<file path="config.mk">
export PLATFORM = ihp-sg13g2
export DESIGN_NAME = thumb_packer
export DESIGN_NICKNAME = d
export VERILOG_FILES = /design/src/rtl/thumb_packer.sv
export SDC_FILE = /design/constraint.sdc
export NUM_CORES = 1
export LEC_CHECK = 0
export BUFFER_PORTS_ARGS = -buffer_cell sg13g2_buf_2
export CORE_ASPECT_RATIO = 0.5
export CORE_MARGIN = 35
export CORE_UTILIZATION = 55
export CTS_CLUSTER_SIZE = 4
export DETAILED_ROUTE_END_ITERATION = 12
export GPL_TIMING_DRIVEN = 0
export HOLD_SLACK_MARGIN = 0.06
export MAX_ROUTING_LAYER = Metal4
export PLACE_DENSITY_LB_ADDON = 0.08
export SETUP_SLACK_MARGIN = 0.5
export SLEW_MARGIN = 20
export SYNTH_ARGS = -nofsm -noshare
export SYNTH_HDL_FRONTEND = slang
export SYNTH_SLANG_ARGS = --single-unit
</file>
<file path="constraint.sdc">
create_clock -name clk -period 2.7 [get_ports clk]
set_input_delay 0.135 -clock clk [delete_from_list [all_inputs] [get_ports clk]]
set_output_delay 0.135 -clock clk [all_outputs]
set_load 0.03 [all_outputs]
</file>
<file path="src/rtl/thumb_packer.sv">
// Thumb instruction-stream packer: folds 16/32-bit instructions into
// aligned 32-bit memory words, earlier halfword in [31:16].
module thumb_packer #(
    parameter logic [31:0] BASE_ADDR = 32'h0000_0000,
    parameter logic [15:0] NOP       = 16'hbf00
) (
    input  logic        clk,
    input  logic        rst_n,
    input  logic        in_valid,
    output logic        in_ready,
    input  logic        in_is32,
    input  logic [31:0] in_instr,
    input  logic        flush,
    output logic        out_valid,
    input  logic        out_ready,
    output logic [31:0] out_addr,
    output logic [31:0] out_data,
    output logic        flush_done,
    output logic        err,
    output logic [15:0] word_cnt
);

    logic        half_valid;
    logic [15:0] half_data;
    logic        flush_pend;
    logic [31:0] next_addr;

    logic        acc;
    logic        out_free;
    logic        fl_req;
    logic        do_flush;
    logic        emit;
    logic [31:0] emit_data;
    logic        half_v_nxt;
    logic [15:0] half_d_nxt;
    logic [15:0] hw_first;
    logic        is_pref;

    assign in_ready = !flush_pend && (!out_valid || out_ready);

    // Decide what this cycle emits and what stays pending; an accept
    // always wins over a flush, which then waits one cycle.
    always_comb begin
        acc        = in_valid && in_ready;
        out_free   = !out_valid || out_ready;
        fl_req     = flush || flush_pend;
        do_flush   = fl_req && out_free && !acc;
        hw_first   = in_is32 ? in_instr[31:16] : in_instr[15:0];
        is_pref    = (hw_first[15:13] == 3'b111)
                  && (hw_first[12:11] != 2'b00);
        emit       = 1'b0;
        emit_data  = '0;
        half_v_nxt = half_valid;
        half_d_nxt = half_data;
        if (acc) begin
            case ({half_valid, in_is32})
                2'b00: begin
                    half_v_nxt = 1'b1;
                    half_d_nxt = in_instr[15:0];
                end
                2'b01: begin
                    emit      = 1'b1;
                    emit_data = in_instr;
                end
                2'b10: begin
                    emit       = 1'b1;
                    emit_data  = {half_data, in_instr[15:0]};
                    half_v_nxt = 1'b0;
                end
                default: begin
                    emit       = 1'b1;
                    emit_data  = {half_data, in_instr[31:16]};
                    half_d_nxt = in_instr[15:0];
                end
            endcase
        end else if (do_flush && half_valid) begin
            emit       = 1'b1;
            emit_data  = {half_data, NOP};
            half_v_nxt = 1'b0;
        end
    end

    // Pending-halfword, flush and output-register state.
    always_ff @(posedge clk) begin
        if (!rst_n) begin
            half_valid <= 1'b0;
            half_data  <= '0;
            flush_pend <= 1'b0;
            next_addr  <= BASE_ADDR;
            out_valid  <= 1'b0;
            out_addr   <= '0;
            out_data   <= '0;
            flush_done <= 1'b0;
            err        <= 1'b0;
            word_cnt   <= '0;
        end else begin
            half_valid <= half_v_nxt;
            half_data  <= half_d_nxt;
            flush_pend <= fl_req && !do_flush;
            flush_done <= do_flush;
            if (acc && (is_pref != in_is32)) begin
                err <= 1'b1;
            end
            if (emit) begin
                out_valid <= 1'b1;
                out_addr  <= next_addr;
                out_data  <= emit_data;
                next_addr <= next_addr + 32'd4;
                word_cnt  <= word_cnt + 16'd1;
            end else if (out_ready) begin
                out_valid <= 1'b0;
            end
        end
    end

endmodule

</file>
# Word-level counts from Yosys, hierarchy flattened
# Index checks and enable logic that the tools add are counted.
totals:
  register_bits: 133
classes:
  muxes: 12
  n_reduce_logical: 21
  n_bitwise: 1
  eq_ne: 5
  addsub: 2
ops:
  columns: ["cell", "count"]
  rows:
  - ["32-bit one-hot mux with 3 select lines", 1]
  - ["32-bit 2-to-1 mux", 2]
  - ["32-bit by 3-bit adder with 32-bit output, second input constant", 1]
  - ["16-bit by 1-bit adder with 16-bit output, second input constant", 1]
  - ["16-bit 2-to-1 mux", 1]
  - ["1-bit logical AND", 8]
  - ["1-bit 2-to-1 mux", 7]
  - ["2-bit nonzero test", 3]
  - ["1-bit zero test", 4]
  - ["2-bit AND reduction", 2]
  - ["3-bit equality test, second input constant", 1]
  - ["3-bit by 1-bit inequality test with 1-bit output, second input constant", 1]
  - ["2-bit by 1-bit equality test with 1-bit output, second input constant", 1]
  - ["2-bit equality test, second input constant", 1]
  - ["2-bit zero test", 1]
  - ["1-bit logical OR", 2]
  - ["1-bit one-hot mux with 2 select lines", 1]
  - ["2-bit OR reduction", 1]
  - ["1-bit inequality test", 1]
  - ["1-bit inverter", 1]

# Logic depth before layout (Yosys ltp)
# Gate-level depths: netlist of the first run.
logic_depth:
  word_depth: 10
  depth_mapped: 8
  ltp_nobuf: 5

# Least setup slack after synthesis of the first run
# No wires, ideal clock.
synth_timing:
  kind: "reg2reg"
  from: "reg next_addr[8]"
  to: "reg next_addr[31]"
  path_buffers: 1
  path_stages_with_launch: 7
  path_slack_ps: 1454
  arrival_ps: 1124
  cell_sequence: "dfrbpq_1 > nand4_1 > buf_4 > nor4_2 > nand2_2 > nor4_2 > mux2_1"
synth_between:
  elab_chain_cells: 1
synth_lines:
  columns: ["item", "line", "source"]
  rows:
  - ["from (decl)", "26", "logic [31:0] next_addr;"]
  - ["from (signal assigned)", "108", "next_addr <= next_addr + 32'd4;"]
  - ["32-bit by 3-bit adder with 32-bit output", "108", null]
# No other way between the ends.
# A chain may end at the register's enable or synchronous reset.

# Final worst setup path of the first run
layout_timing:
  from: "reg flush_pend"
  to: "reg out_addr[26]"
layout_between:
  elab_chain_cells: 8
layout_lines:
  columns: ["item", "line", "source"]
  rows:
  - ["from (decl)", "25", "logic flush_pend;"]
  - ["from (signal assigned)", "99", "flush_pend <= fl_req && !do_flush;"]
  - ["1-bit zero test", "39", "assign in_ready = !flush_pend && (!out_valid || out_ready);"]
  - ["1-bit logical AND", "39", null]
  - ["1-bit logical AND", "44", "acc = in_valid && in_ready;"]
  - ["1-bit zero test", "47", "do_flush = fl_req && out_free && !acc;"]
  - ["1-bit logical AND", "47", null]
  - ["1-bit logical AND", "76", "end else if (do_flush && half_valid) begin"]
  - ["1-bit 2-to-1 mux", "76", null]
  - ["1-bit 2-to-1 mux *", "55", "if (acc) begin"]
  - ["to (signal assigned)", "106", "out_addr <= next_addr;"]
  - ["to (decl)", "16", "output logic [31:0] out_addr,"]
# Every way passes the cells marked *; elsewhere a longest branch is shown, timed or not.

==> results.py, run 1 <==
metrics = {
    "outcome": {
        "status": "finished with violations",
        "violations": "fanout limit",
    },
    "logic_synthesis": {
        "synth-seq-cells": 129,
        "syn-cell-area_sq_um": 11350,
        "synth_top_area_cell": "dfrbpq_1",
        "synth_top_area_frac": 0.5570,
        "syn_area_per_cell_sq_um": 16.84,
        "ys_warn_count": 1,
        "synthCells": 674,
        "synth.area.top_cells": "dfrbpq_1 56%, nand2_1 6.6%, a21oi_1 6.4%",
        "synthDistinctLibCells": 31,
        "seq_area_frac_synth": 0.5570,
    },
    "timing": {
        "setup_ws_ns": 0.9704,
        "fmax_ghz": 0.5782,
        "worst_pin_slew_ns": 0.5488,
        "drv_slew": 0,
        "setup_viol": 0,
        "hold_violations": 0,
        "drv_fanout": 1,
        "final.setup.tns_ns": 0,
        "holdWs_ns": 0.09534,
        "relSlewSlack": 0.7811,
        "rsz0062_at_grt": "no",
        "clock-skew-final_ns": 0.008204,
        "period_share": 0.6406,
        "layout_min_cycle_time_ns": 1.730,
    },
    "route": {
        "routed_wl_um": 28920,
        "drtIter0Drc": 443,
        "wl_per_cell_um": 27.59,
        "route.detailed.drc": 0,
        "first_pass_iters": 5,
        "vias": 5785,
        "postRouteAntennaNets": 0,
        "viasPerCell": 5.520,
    },
    "worst_hold_path": {
        "hp-class": "in -> reg",
    },
    "final_layout": {
        "final_area_sq_um": 15740,
        "area_delta_synth_final_pct": 38.73,
        "final_common_cell": "buf_2",
        "layout_common_cells": "137 x buf_2, 129 x dfrbpq_1, 129 x tiehi",
        "num_antenna_cells": 0,
        "multi_input_area_sq_um": 4511,
        "final_core_util": 0.7889,
        "layout-drive-gt1-share": 0.1842,
        "n_fill_cell": 800,
        "final_cells": 1048,
        "register_area_sq_um": 6320,
        "final_nets": 1087,
    },
    "die": {
        "die_w_um": 273.1,
        "nWellTaps": 0,
        "initial_core_util": 0.5686,
        "rows": 26,
        "fp.coreArea_sq_um": 19950,
        "dieArea_sq_um": 46860,
        "io_pins": 122,
        "die_h_um": 171.6,
    },
    "pwr": {
        "power_density_nw_per_um2": 351.3,
        "total_power_mw": 5.530,
        "irDropWorstVdd_mv": 9.378,
        "leakagePower_nw": 382.6,
    },
    "global_routing": {
        "grt_pass1_vias": 5880,
        "grt.total_usage": 0.1108,
        "grt_max_degree": 17,
        "grt_util_metal4": 0.001396,
        "grt_pass1_wl_um": 42770,
        "grt_util_metal3": 0.1157,
        "grt_busiest_layer": "Metal2",
        "overflow": 0,
        "antenna_found_initial": 0,
        "grt.metal2_usage": 0.2138,
    },
    "clock_tree": {
        "cts_sinks": 129,
        "cts_tree": "done",
        "numCtsBuffers": 49,
        "ctsLongestPathBuffers": 3,
        "cts_resized": 0,
        "cts_root_buf": "buf_8",
        "ctsHoldBuffers": 35,
        "clk_pin_slew_ns": 0.02,
        "clk_latency_ns": 0.36,
        "h-tree-depth": 5,
        "cts_setup_buffers": 0,
    },
    "setup_path": {
        "cpMaxStageDelayCell": "buf_1",
        "setup.worst_path.start_class": "flop",
        "critical_path.top_delay_family": "buffers and inverters",
        "cp-end-kind": "flop",
        "crit_arrival_ns": 1.95,
        "critPathMaxFanout": 8,
        "crit_path_max_incr_delay_ns": 0.22,
        "critPathBufInv": 5,
        "crit_path_frequent_cell": "buf_2",
        "worstSetupPathType": "reg -> reg",
        "path_cells": "nand3b_1 -> a221oi_1 -> buf_2 -> buf_2 -> buf_1 -> buf_2 -> buf_1 -> nand2_1 -> a21oi_1",
        "crit_required_ns": 2.92,
    },
    "placement": {
        "placed_cells": 963,
        "post-place-ws_ns": 1.032,
        "hpwl_um": 21650,
        "routabilityCongestion": 0.6338,
        "portBuffers": 119,
        "place_area_sq_um": 13660,
    },
    "job": {
        "cap_violations": 0,
    },
}
cells by family (layout without fill, tap and decap cells):
group | count (synthesis) | after routing | synth area share
DFF | 129 | 129 | 0.5570
buffers and inverters | 64 | 309 | 0.04430
and+or+nand+nor | 297 | 297 | 0.2168
other | 2 | 131 | 0.001279
AOI/OAI and AO/OA | 128 | 128 | 0.1080
muxes | 11 | 11 | 0.01759
xor gates and xnor gates | 43 | 43 | 0.05501
state kept, by name, summed over array words and instances (netlist names):
signal	flops
out_data	32
out_addr	30
half_data	16
out_valid	1
flush_done	1
err	1
flush_pend	1
next_addr	30
half_valid	1
word_cnt	16
per-layer routing:
| layer | wire, um | share of wire |
|---|---|---|
| Metal5 | 0 | 0 |
| Metal4 | 1075 | 0.037 |
| Metal3 | 11350 | 0.39 |
| Metal2 | 16490 | 0.57 |
power by group:
part / switching (mW) / internal (mW)
sequential: 0.0221 / 2.66
clock: 0.708 / 1.75
combinational: 0.243 / 0.142
total: 0.973 / 4.56
tightest hold or removal path: stages:
cell and delay (ns):
buf_2 0.07, a22oi_1 0.12, a21oi_1 0.09
path summary, 6_finish.rpt:
check,startpoint,end,slack (ns),cells after the start
max reg2reg,flush_pend$_SDFF_PN0_,out_addr[26]$_SDFFE_PN0P_,0.97,9
min reg2reg,out_addr[16]$_SDFFE_PN0P_,out_addr[16]$_SDFFE_PN0P_,0.29,2
max,flush_pend$_SDFF_PN0_,out_addr[26]$_SDFFE_PN0P_,0.97,9
min,in_instr[17],out_data[17]$_SDFFE_PN0P_,0.1,3
final cells by class:
| type | instances | area share |
|---|---|---|
| buffer | 50 | 0.02709 |
| multi-input combinational | 479 | 0.2865 |
| clock inverter | 1 | 0.0003458 |
| tie | 131 | 0.06040 |
| inverter | 14 | 0.004841 |
| timing repair buffer | 195 | 0.1238 |
| sequential | 129 | 0.4015 |
| clock buffer | 49 | 0.09555 |
Yosys cell counts (all sizes together):
cell    count
dfrbpq    129
nand2     104
nor2       84
a21oi      80
buf        50
xor2       39
a22oi      30
nand3      24
nand4      19
and2       17
nand2b     17
o21ai      16
inv        14
mux2       11
nor2b       9
nor3        7
or2         6
and4        5
xnor2       4
nor4        3
a221oi      2
nand3b      1
or3         1
tiehi       1
tielo       1
Power figures use the tool's default switching activity.
==> run 2: changes to the inputs <==
--- a/config.mk
+++ b/config.mk
@@ -8,7 +8,7 @@
 export BUFFER_PORTS_ARGS = -buffer_cell sg13g2_buf_2
 export CORE_ASPECT_RATIO = 0.5
 export CORE_MARGIN = 35
-export CORE_UTILIZATION = 55
+export CORE_UTILIZATION = 51
 export CTS_CLUSTER_SIZE = 4
 export DETAILED_ROUTE_END_ITERATION = 12
 export GPL_TIMING_DRIVEN = 0
==> constraint.sdc (replaced) <==
create_clock -name clk -period 1.51 [get_ports clk]
set_input_delay 0.0755 -clock clk [delete_from_list [all_inputs] [get_ports clk]]
set_output_delay 0.0755 -clock clk [all_outputs]
set_load 0.03 [all_outputs]
==> run 2 against run 1 <==
The flow finishes with violations (fanout limit, setup timing); final area grew 19%; clock-buffer cell count grew 6; non-clock buffer count up 76; combinational power rose to 3.3 times the previous value; critical path depth fell by 1; sequential share of layout area decreased by 6.3 points; via count up 12%; final cell count is 7.8% higher; setup slack worse by 0.97 ns; clock skew is essentially flat; die area up 5.2%; critical path type unchanged; largest power group unchanged.
==> results.py, run 2 (synthesis results as in run 1) <==
metrics = {
    "worst_hold_path": {
        "hold_path_end": "out_data[15]$_SDFFE_PN0P_",
        "whs_path_depth": 5,
        "hp-class": "in -> reg",
        "hp-start": "in_is32",
    },
    "final_layout": {
        "area_delta_synth_final_pct": 65.72,
        "largestRegisters": "out_data: 32 flops, next_addr: 30 flops, out_addr: 30 flops",
        "final_cells": 1130,
        "final_core_util": 0.8744,
        "largest_reg_flops": 32,
        "final_nets": 1163,
        "num_antenna_cells": 0,
        "largest_register": "out_data",
        "layout_common_cells": "138 x buf_2, 129 x tiehi, 107 x dfrbpq_1",
        "final_common_cell": "buf_2",
        "layout-drive-gt1-share": 0.3717,
    },
    "route": {
        "wl_metal3_um": 12420,
        "routed.top_layer": "Metal4",
        "dr_wl_metal4_um": 1936,
        "route.detailed.drc": 0,
        "first_pass_iters": 5,
        "postRouteAntennaNets": 0,
        "vias": 6469,
        "drtIter0Drc": 410,
        "routed_wl_um": 34390,
        "wl_per_cell_um": 30.43,
        "viasPerCell": 5.725,
        "wl_metal2_um": 20030,
    },
    "timing": {
        "relSlewSlack": 0.8922,
        "drv_fanout": 1,
        "drv_slew": 0,
        "layout_min_cycle_time_ns": 1.511,
        "hold_violations": 0,
        "setup_viol": 1,
        "worst_pin_slew_ns": 0.2702,
        "setup_ws_ns": -0.0006871,
        "fmax_ghz": 0.6620,
        "rsz0062_at_grt": "yes",
        "clock-skew-final_ns": 0.008231,
        "period_share": 1.000,
        "final.setup.tns_ns": -0.0006871,
    },
    "setup_path": {
        "cpMaxStageDelayCell": "a221oi_1",
        "crit_path_max_incr_delay_ns": 0.24,
        "critPathMaxFanout": 6,
        "crit_arrival_ns": 1.74,
        "worstSetupPathType": "reg -> reg",
        "r2r_end": "next_addr[27]$_SDFFE_PN0P_",
        "rrSetupSlack_ns": -0.0007,
        "cp-end-kind": "flop",
        "r2r.worst_path.cells": 8,
        "regToRegStartpoint": "flush_pend$_SDFF_PN0_",
        "setup.worst_path.start_class": "flop",
        "path_cells": "nand3b_1 -> a221oi_1 -> buf_4 -> buf_8 -> buf_1 -> nand4_1 -> xor2_1 -> nor2_1",
        "crit_required_ns": 1.74,
    },
    "outcome": {
        "status": "finished with violations",
        "violations": "fanout limit, setup timing",
    },
    "die": {
        "fp.coreArea_sq_um": 21510,
        "dieArea_sq_um": 49300,
        "initial_core_util": 0.5276,
        "nWellTaps": 0,
        "io_pins": 122,
        "rows": 27,
        "die_w_um": 280.9,
        "die_h_um": 175.5,
    },
    "clock_tree": {
        "h-tree-depth": 5,
        "cts_tree": "done",
        "cts_sinks": 129,
        "cts_root_buf": "buf_8",
        "numCtsBuffers": 49,
        "clk_pin_slew_ns": 0.02,
        "clk_latency_ns": 0.37,
        "ctsLongestPathBuffers": 3,
    },
    "global_routing": {
        "overflow": 0,
        "grt.total_usage": 0.1121,
        "grt_pass1_vias": 6280,
        "grt_pass1_wl_um": 46660,
        "antenna_found_initial": 0,
        "grt_max_degree": 17,
    },
    "job": {
        "cap_violations": 0,
    },
    "placement": {
        "placed_cells": 963,
        "portBuffers": 119,
        "hpwl_um": 21890,
        "routabilityCongestion": 0.6310,
    },
    "pwr": {
        "power_density_nw_per_um2": 563.0,
        "leakagePower_nw": 386.2,
        "irDropWorstVdd_mv": 11.62,
    },
}
## run 2: changes by cell type in the layout (fill, tap and decap cells not counted), moves of 32 or more
cell,before,now
a21oi_1,80,28
buf_16,16,49
a21oi_2,0,52
nand2_1,103,40
buf_8,34,66
nand2_2,1,64
## run 2: how the worst max path moves through the flow
stage                                    startpoint                         end
after floorplan           next_addr[6]$_SDFFE_PN0P_  next_addr[31]$_SDFFE_PN0P_
after global placement    next_addr[3]$_SDFFE_PN0P_  next_addr[31]$_SDFFE_PN0P_
after detailed placement      flush_pend$_SDFF_PN0_   out_addr[28]$_SDFFE_PN0P_
after CTS                     flush_pend$_SDFF_PN0_   word_cnt[13]$_SDFFE_PN0P_
after global routing          flush_pend$_SDFF_PN0_  next_addr[27]$_SDFFE_PN0P_
final                         flush_pend$_SDFF_PN0_  next_addr[27]$_SDFFE_PN0P_
## run 2: power breakdown
part,switching (mW),total (mW),internal [mW]
logic,0.589,1.27,0.684
registers,0.0457,4.81,4.76
clock network,1.32,4.51,3.18
total,1.96,10.6,8.63
## run 2: area by class of cell
| class | instances | area (sq um) |
|---|---|---|
| multi-input combinational | 479 | 5115 |
| tie | 131 | 950.7 |
| timing repair buffer | 271 | 3783 |
| clock buffer | 55 | 1548 |
| buffer | 50 | 967.1 |
| inverter | 14 | 76.20 |
| sequential | 129 | 6359 |
| clock inverter | 1 | 5.443 |
| fill | 624 | 2702 |
## run 2: critical path: cells and delay by family (launching register included)
kind | cells | cell delay (ns)
simple gates | 3 | 0.40
flops | 1 | 0.19
buf+inv | 3 | 0.39
xor+xnor | 1 | 0.16
compound gates | 1 | 0.24
## run 2: what timing repair did
item / 4_1_cts / 5_1_grt
hold buffers: 36 / 0
setup buffers: 45 / 30
gates resized for setup: 155 / 157
endpoints found under the setup margin: 127 / 129
hold endpoints to repair: 46 / 0
pin swaps: 54 / 58
## run 2: metal layers
metal / GRT usage / vias up
Metal2: 0.2224 / 3016
Metal3: 0.1111 / 282
Metal5: - / -
Metal1: - / 3171
Metal4: 0.003102 / 0
## run 2: metrics by stage
| stage | area [sq um] | setup slack, ns | hold slack (ns) | total power, mW |
|---|---|---|---|---|
| global route | 18800 | -0.07698 | 0.2072 | 10.85 |
| global placement | 13610 | 0.06750 | 0.2615 | 5.440 |
| detailed placement | 13910 | -0.2276 | 0.2669 | 5.497 |
| floorplan | 12530 | 0.2981 | 0.1813 | 5.229 |
| CTS | 17460 | 0.2180 | 0.05015 | 10.26 |
| finish | 18800 | -0.0006871 | 0.1906 | 10.59 |
==> run 3: changes to the inputs <==
--- a/config.mk
+++ b/config.mk
@@ -7,7 +7,6 @@
 export LEC_CHECK = 0
 export BUFFER_PORTS_ARGS = -buffer_cell sg13g2_buf_2
 export CORE_ASPECT_RATIO = 0.5
-export CORE_MARGIN = 35
 export CORE_UTILIZATION = 51
 export CTS_CLUSTER_SIZE = 4
 export DETAILED_ROUTE_END_ITERATION = 12
==> run 3 against run 2 <==
The run ends with fanout limit unresolved; core utilization is 1.0 points lower; global-route usage rose by 5.6 points; sequential share of layout area rose by 0.43 points; highest routed layer unchanged.
==> results.py, run 3 (synthesis results as in run 1) <==
metrics = {
    "final_layout": {
        "layout-drive-gt1-share": 0.3568,
        "n_fill_cell": 648,
        "final_common_cell": "buf_2",
        "largest_reg_flops": 32,
        "largest_register": "out_data",
        "layout_common_cells": "137 x buf_2, 129 x tiehi, 111 x dfrbpq_1",
        "area_delta_synth_final_pct": 63.45,
        "final_nets": 1159,
        "num_antenna_cells": 0,
        "largestRegisters": "out_data: 32 flops, next_addr: 30 flops, out_addr: 30 flops",
    },
    "global_routing": {
        "grt_pass1_wl_um": 48050,
        "grt.total_usage": 0.1681,
        "grt_max_degree": 17,
        "overflow": 0,
        "antenna_found_initial": 0,
        "grt_pass1_vias": 6593,
    },
    "pwr": {
        "total_power_mw": 10.53,
        "power_switching_mw": 1.961,
        "leakagePower_nw": 388.7,
        "clkPwrFrac": 0.429,
        "power_density_nw_per_um2": 567.9,
        "switching_share": 0.1862,
        "comb_power_share": 0.115,
        "p_int_mw": 8.572,
        "irDropWorstVdd_mv": 11.79,
        "p_seq_frac": 0.456,
    },
    "route": {
        "viasPerCell": 5.718,
        "wl_metal3_um": 12210,
        "vias": 6427,
        "wl_per_cell_um": 28.61,
        "routed_wl_um": 32160,
        "postRouteAntennaNets": 0,
        "dr_wl_metal4_um": 1958,
        "wl_metal2_um": 17990,
        "drtIter0Drc": 499,
        "route.detailed.drc": 0,
        "first_pass_iters": 5,
    },
    "setup_path": {
        "path_cells": "nand3b_1 -> a221oi_1 -> buf_4 -> buf_1 -> buf_8 -> nand2_2 -> nor4_2 -> mux2_1",
        "cp-end-kind": "flop",
        "critPathMaxFanout": 5,
        "critical_path.top_delay_family": "simple AND/OR/NAND/NOR gates",
        "crit_path_max_incr_delay_ns": 0.22,
        "crit_required_ns": 1.75,
        "regToRegStartpoint": "flush_pend$_SDFF_PN0_",
        "critPathBufInv": 3,
        "cpMaxStageDelayCell": "a221oi_1",
        "setup.worst_path.start_class": "flop",
        "crit_arrival_ns": 1.69,
        "cp-startpoint": "flush_pend$_SDFF_PN0_",
        "worstSetupPathType": "reg -> reg",
    },
    "placement": {
        "portBuffers": 119,
        "hpwl_um": 19550,
        "routabilityCongestion": 0.6322,
        "post-place-ws_ns": -0.2185,
    },
    "timing": {
        "setup_viol": 0,
        "setup_ws_ns": 0.05812,
        "drv_fanout": 1,
        "period_share": 0.9615,
        "hold_violations": 0,
        "layout_min_cycle_time_ns": 1.452,
        "relSlewSlack": 0.8829,
        "drv_slew": 0,
        "fmax_ghz": 0.6888,
        "worst_pin_slew_ns": 0.2937,
        "clock-skew-final_ns": 0.006860,
        "rsz0062_at_grt": "yes",
    },
    "worst_hold_path": {
        "hp-start": "out_ready",
        "hp-class": "in -> reg",
    },
    "outcome": {
        "violations": "fanout limit",
        "status": "finished with violations",
    },
    "clock_tree": {
        "cts_tree": "done",
        "h-tree-depth": 5,
        "clk_pin_slew_ns": 0.02,
        "cts_sinks": 129,
        "clk_latency_ns": 0.36,
        "numCtsBuffers": 49,
        "cts_root_buf": "buf_8",
        "ctsLongestPathBuffers": 3,
    },
    "die": {
        "die_h_um": 140.5,
        "initial_core_util": 0.5288,
        "nWellTaps": 0,
        "fp.coreArea_sq_um": 21460,
        "dieArea_sq_um": 34550,
        "io_pins": 122,
        "die_w_um": 245.9,
        "rows": 27,
    },
    "job": {
        "cap_violations": 0,
    },
}
==> run 3: cell count changes in the layout (fill, tap and decap cells not counted), sizes merged <==
cell         delta
buf             -7
dlygate4sd2     -1
dlygate4sd3     +2
==> run 3: power by group through the flow <==
stage               Sequential, mW  Combinational [mW]  Clock [mW]
floorplan                     4.89               0.344           0
global placement              4.83               0.598           0
detailed placement            4.83               0.650           0
CTS                           4.80                1.07        4.48
global route                  4.81                1.28        4.72
finish                        4.81                1.21        4.52
==> run 3: final cells by class <==
cell class	count	area, sq um	share of cell area
clock buffer	53	1533	0.08266
inverter	14	78.02	0.004207
buffer	50	952.6	0.05136
sequential	129	6352	0.3425
clock inverter	1	5.443	0.0002935
timing repair buffer	267	3594	0.1938
multi-input combinational	479	5080	0.2739
tie	131	950.7	0.05126
==> run 3: path summary, 6_finish.rpt <==
path                            slack (ns)  cells past startpoint                         end
worst max-delay path                  0.06                      8  next_addr[31]$_SDFFE_PN0P_
worst max register to register        0.06                      8  next_addr[31]$_SDFFE_PN0P_
worst min register to register        0.29                      2   out_addr[14]$_SDFFE_PN0P_
worst min-delay path                  0.13                      5       flush_done$_SDFF_PN0_
==> run 3: per-layer routing <==
layer / part of all wire / track usage
Metal2: 0.56 / 0.3335
Metal3: 0.38 / 0.1673
Metal4: 0.061 / 0.003899
Metal5: 0 / -
==> run 3: worst reg2reg max path, delay by kind of cell (launching register included) <==
family          cells  stage delay, ns
mux                 1            0.21
compound gates      1            0.22
simple gates        3            0.37
buf+inv             3            0.35
flops               1            0.18
==> run 3: per-stage QoR <==
stage | hold slack [ns] | cells | setup TNS, ns | cell area (sq um) | util
finish | 0.1329 | 1124 | 0 | 18550 | 0.8644
global route | 0.1165 | 1124 | -0.03688 | 18550 | 0.8644
CTS | 0.1087 | 1114 | 0 | 18010 | 0.8393
detailed placement | 0.2690 | 963 | -2.616 | 13910 | 0.6483
global placement | 0.2610 | 922 | 0 | 13610 | 0.6345
floorplan | 0.1813 | 803 | 0 | 12530 | -
==> run 3: repair_timing <==
item | CTS | global route
hold buffers | 37 | 0
endpoints found under the hold margin | 44 | 0
setup buffers | 60 | 10
setup endpoints to repair | 127 | 130
pin swaps | 71 | 18
gates resized for setup | 193 | 78
gates cloned | 0 | 0
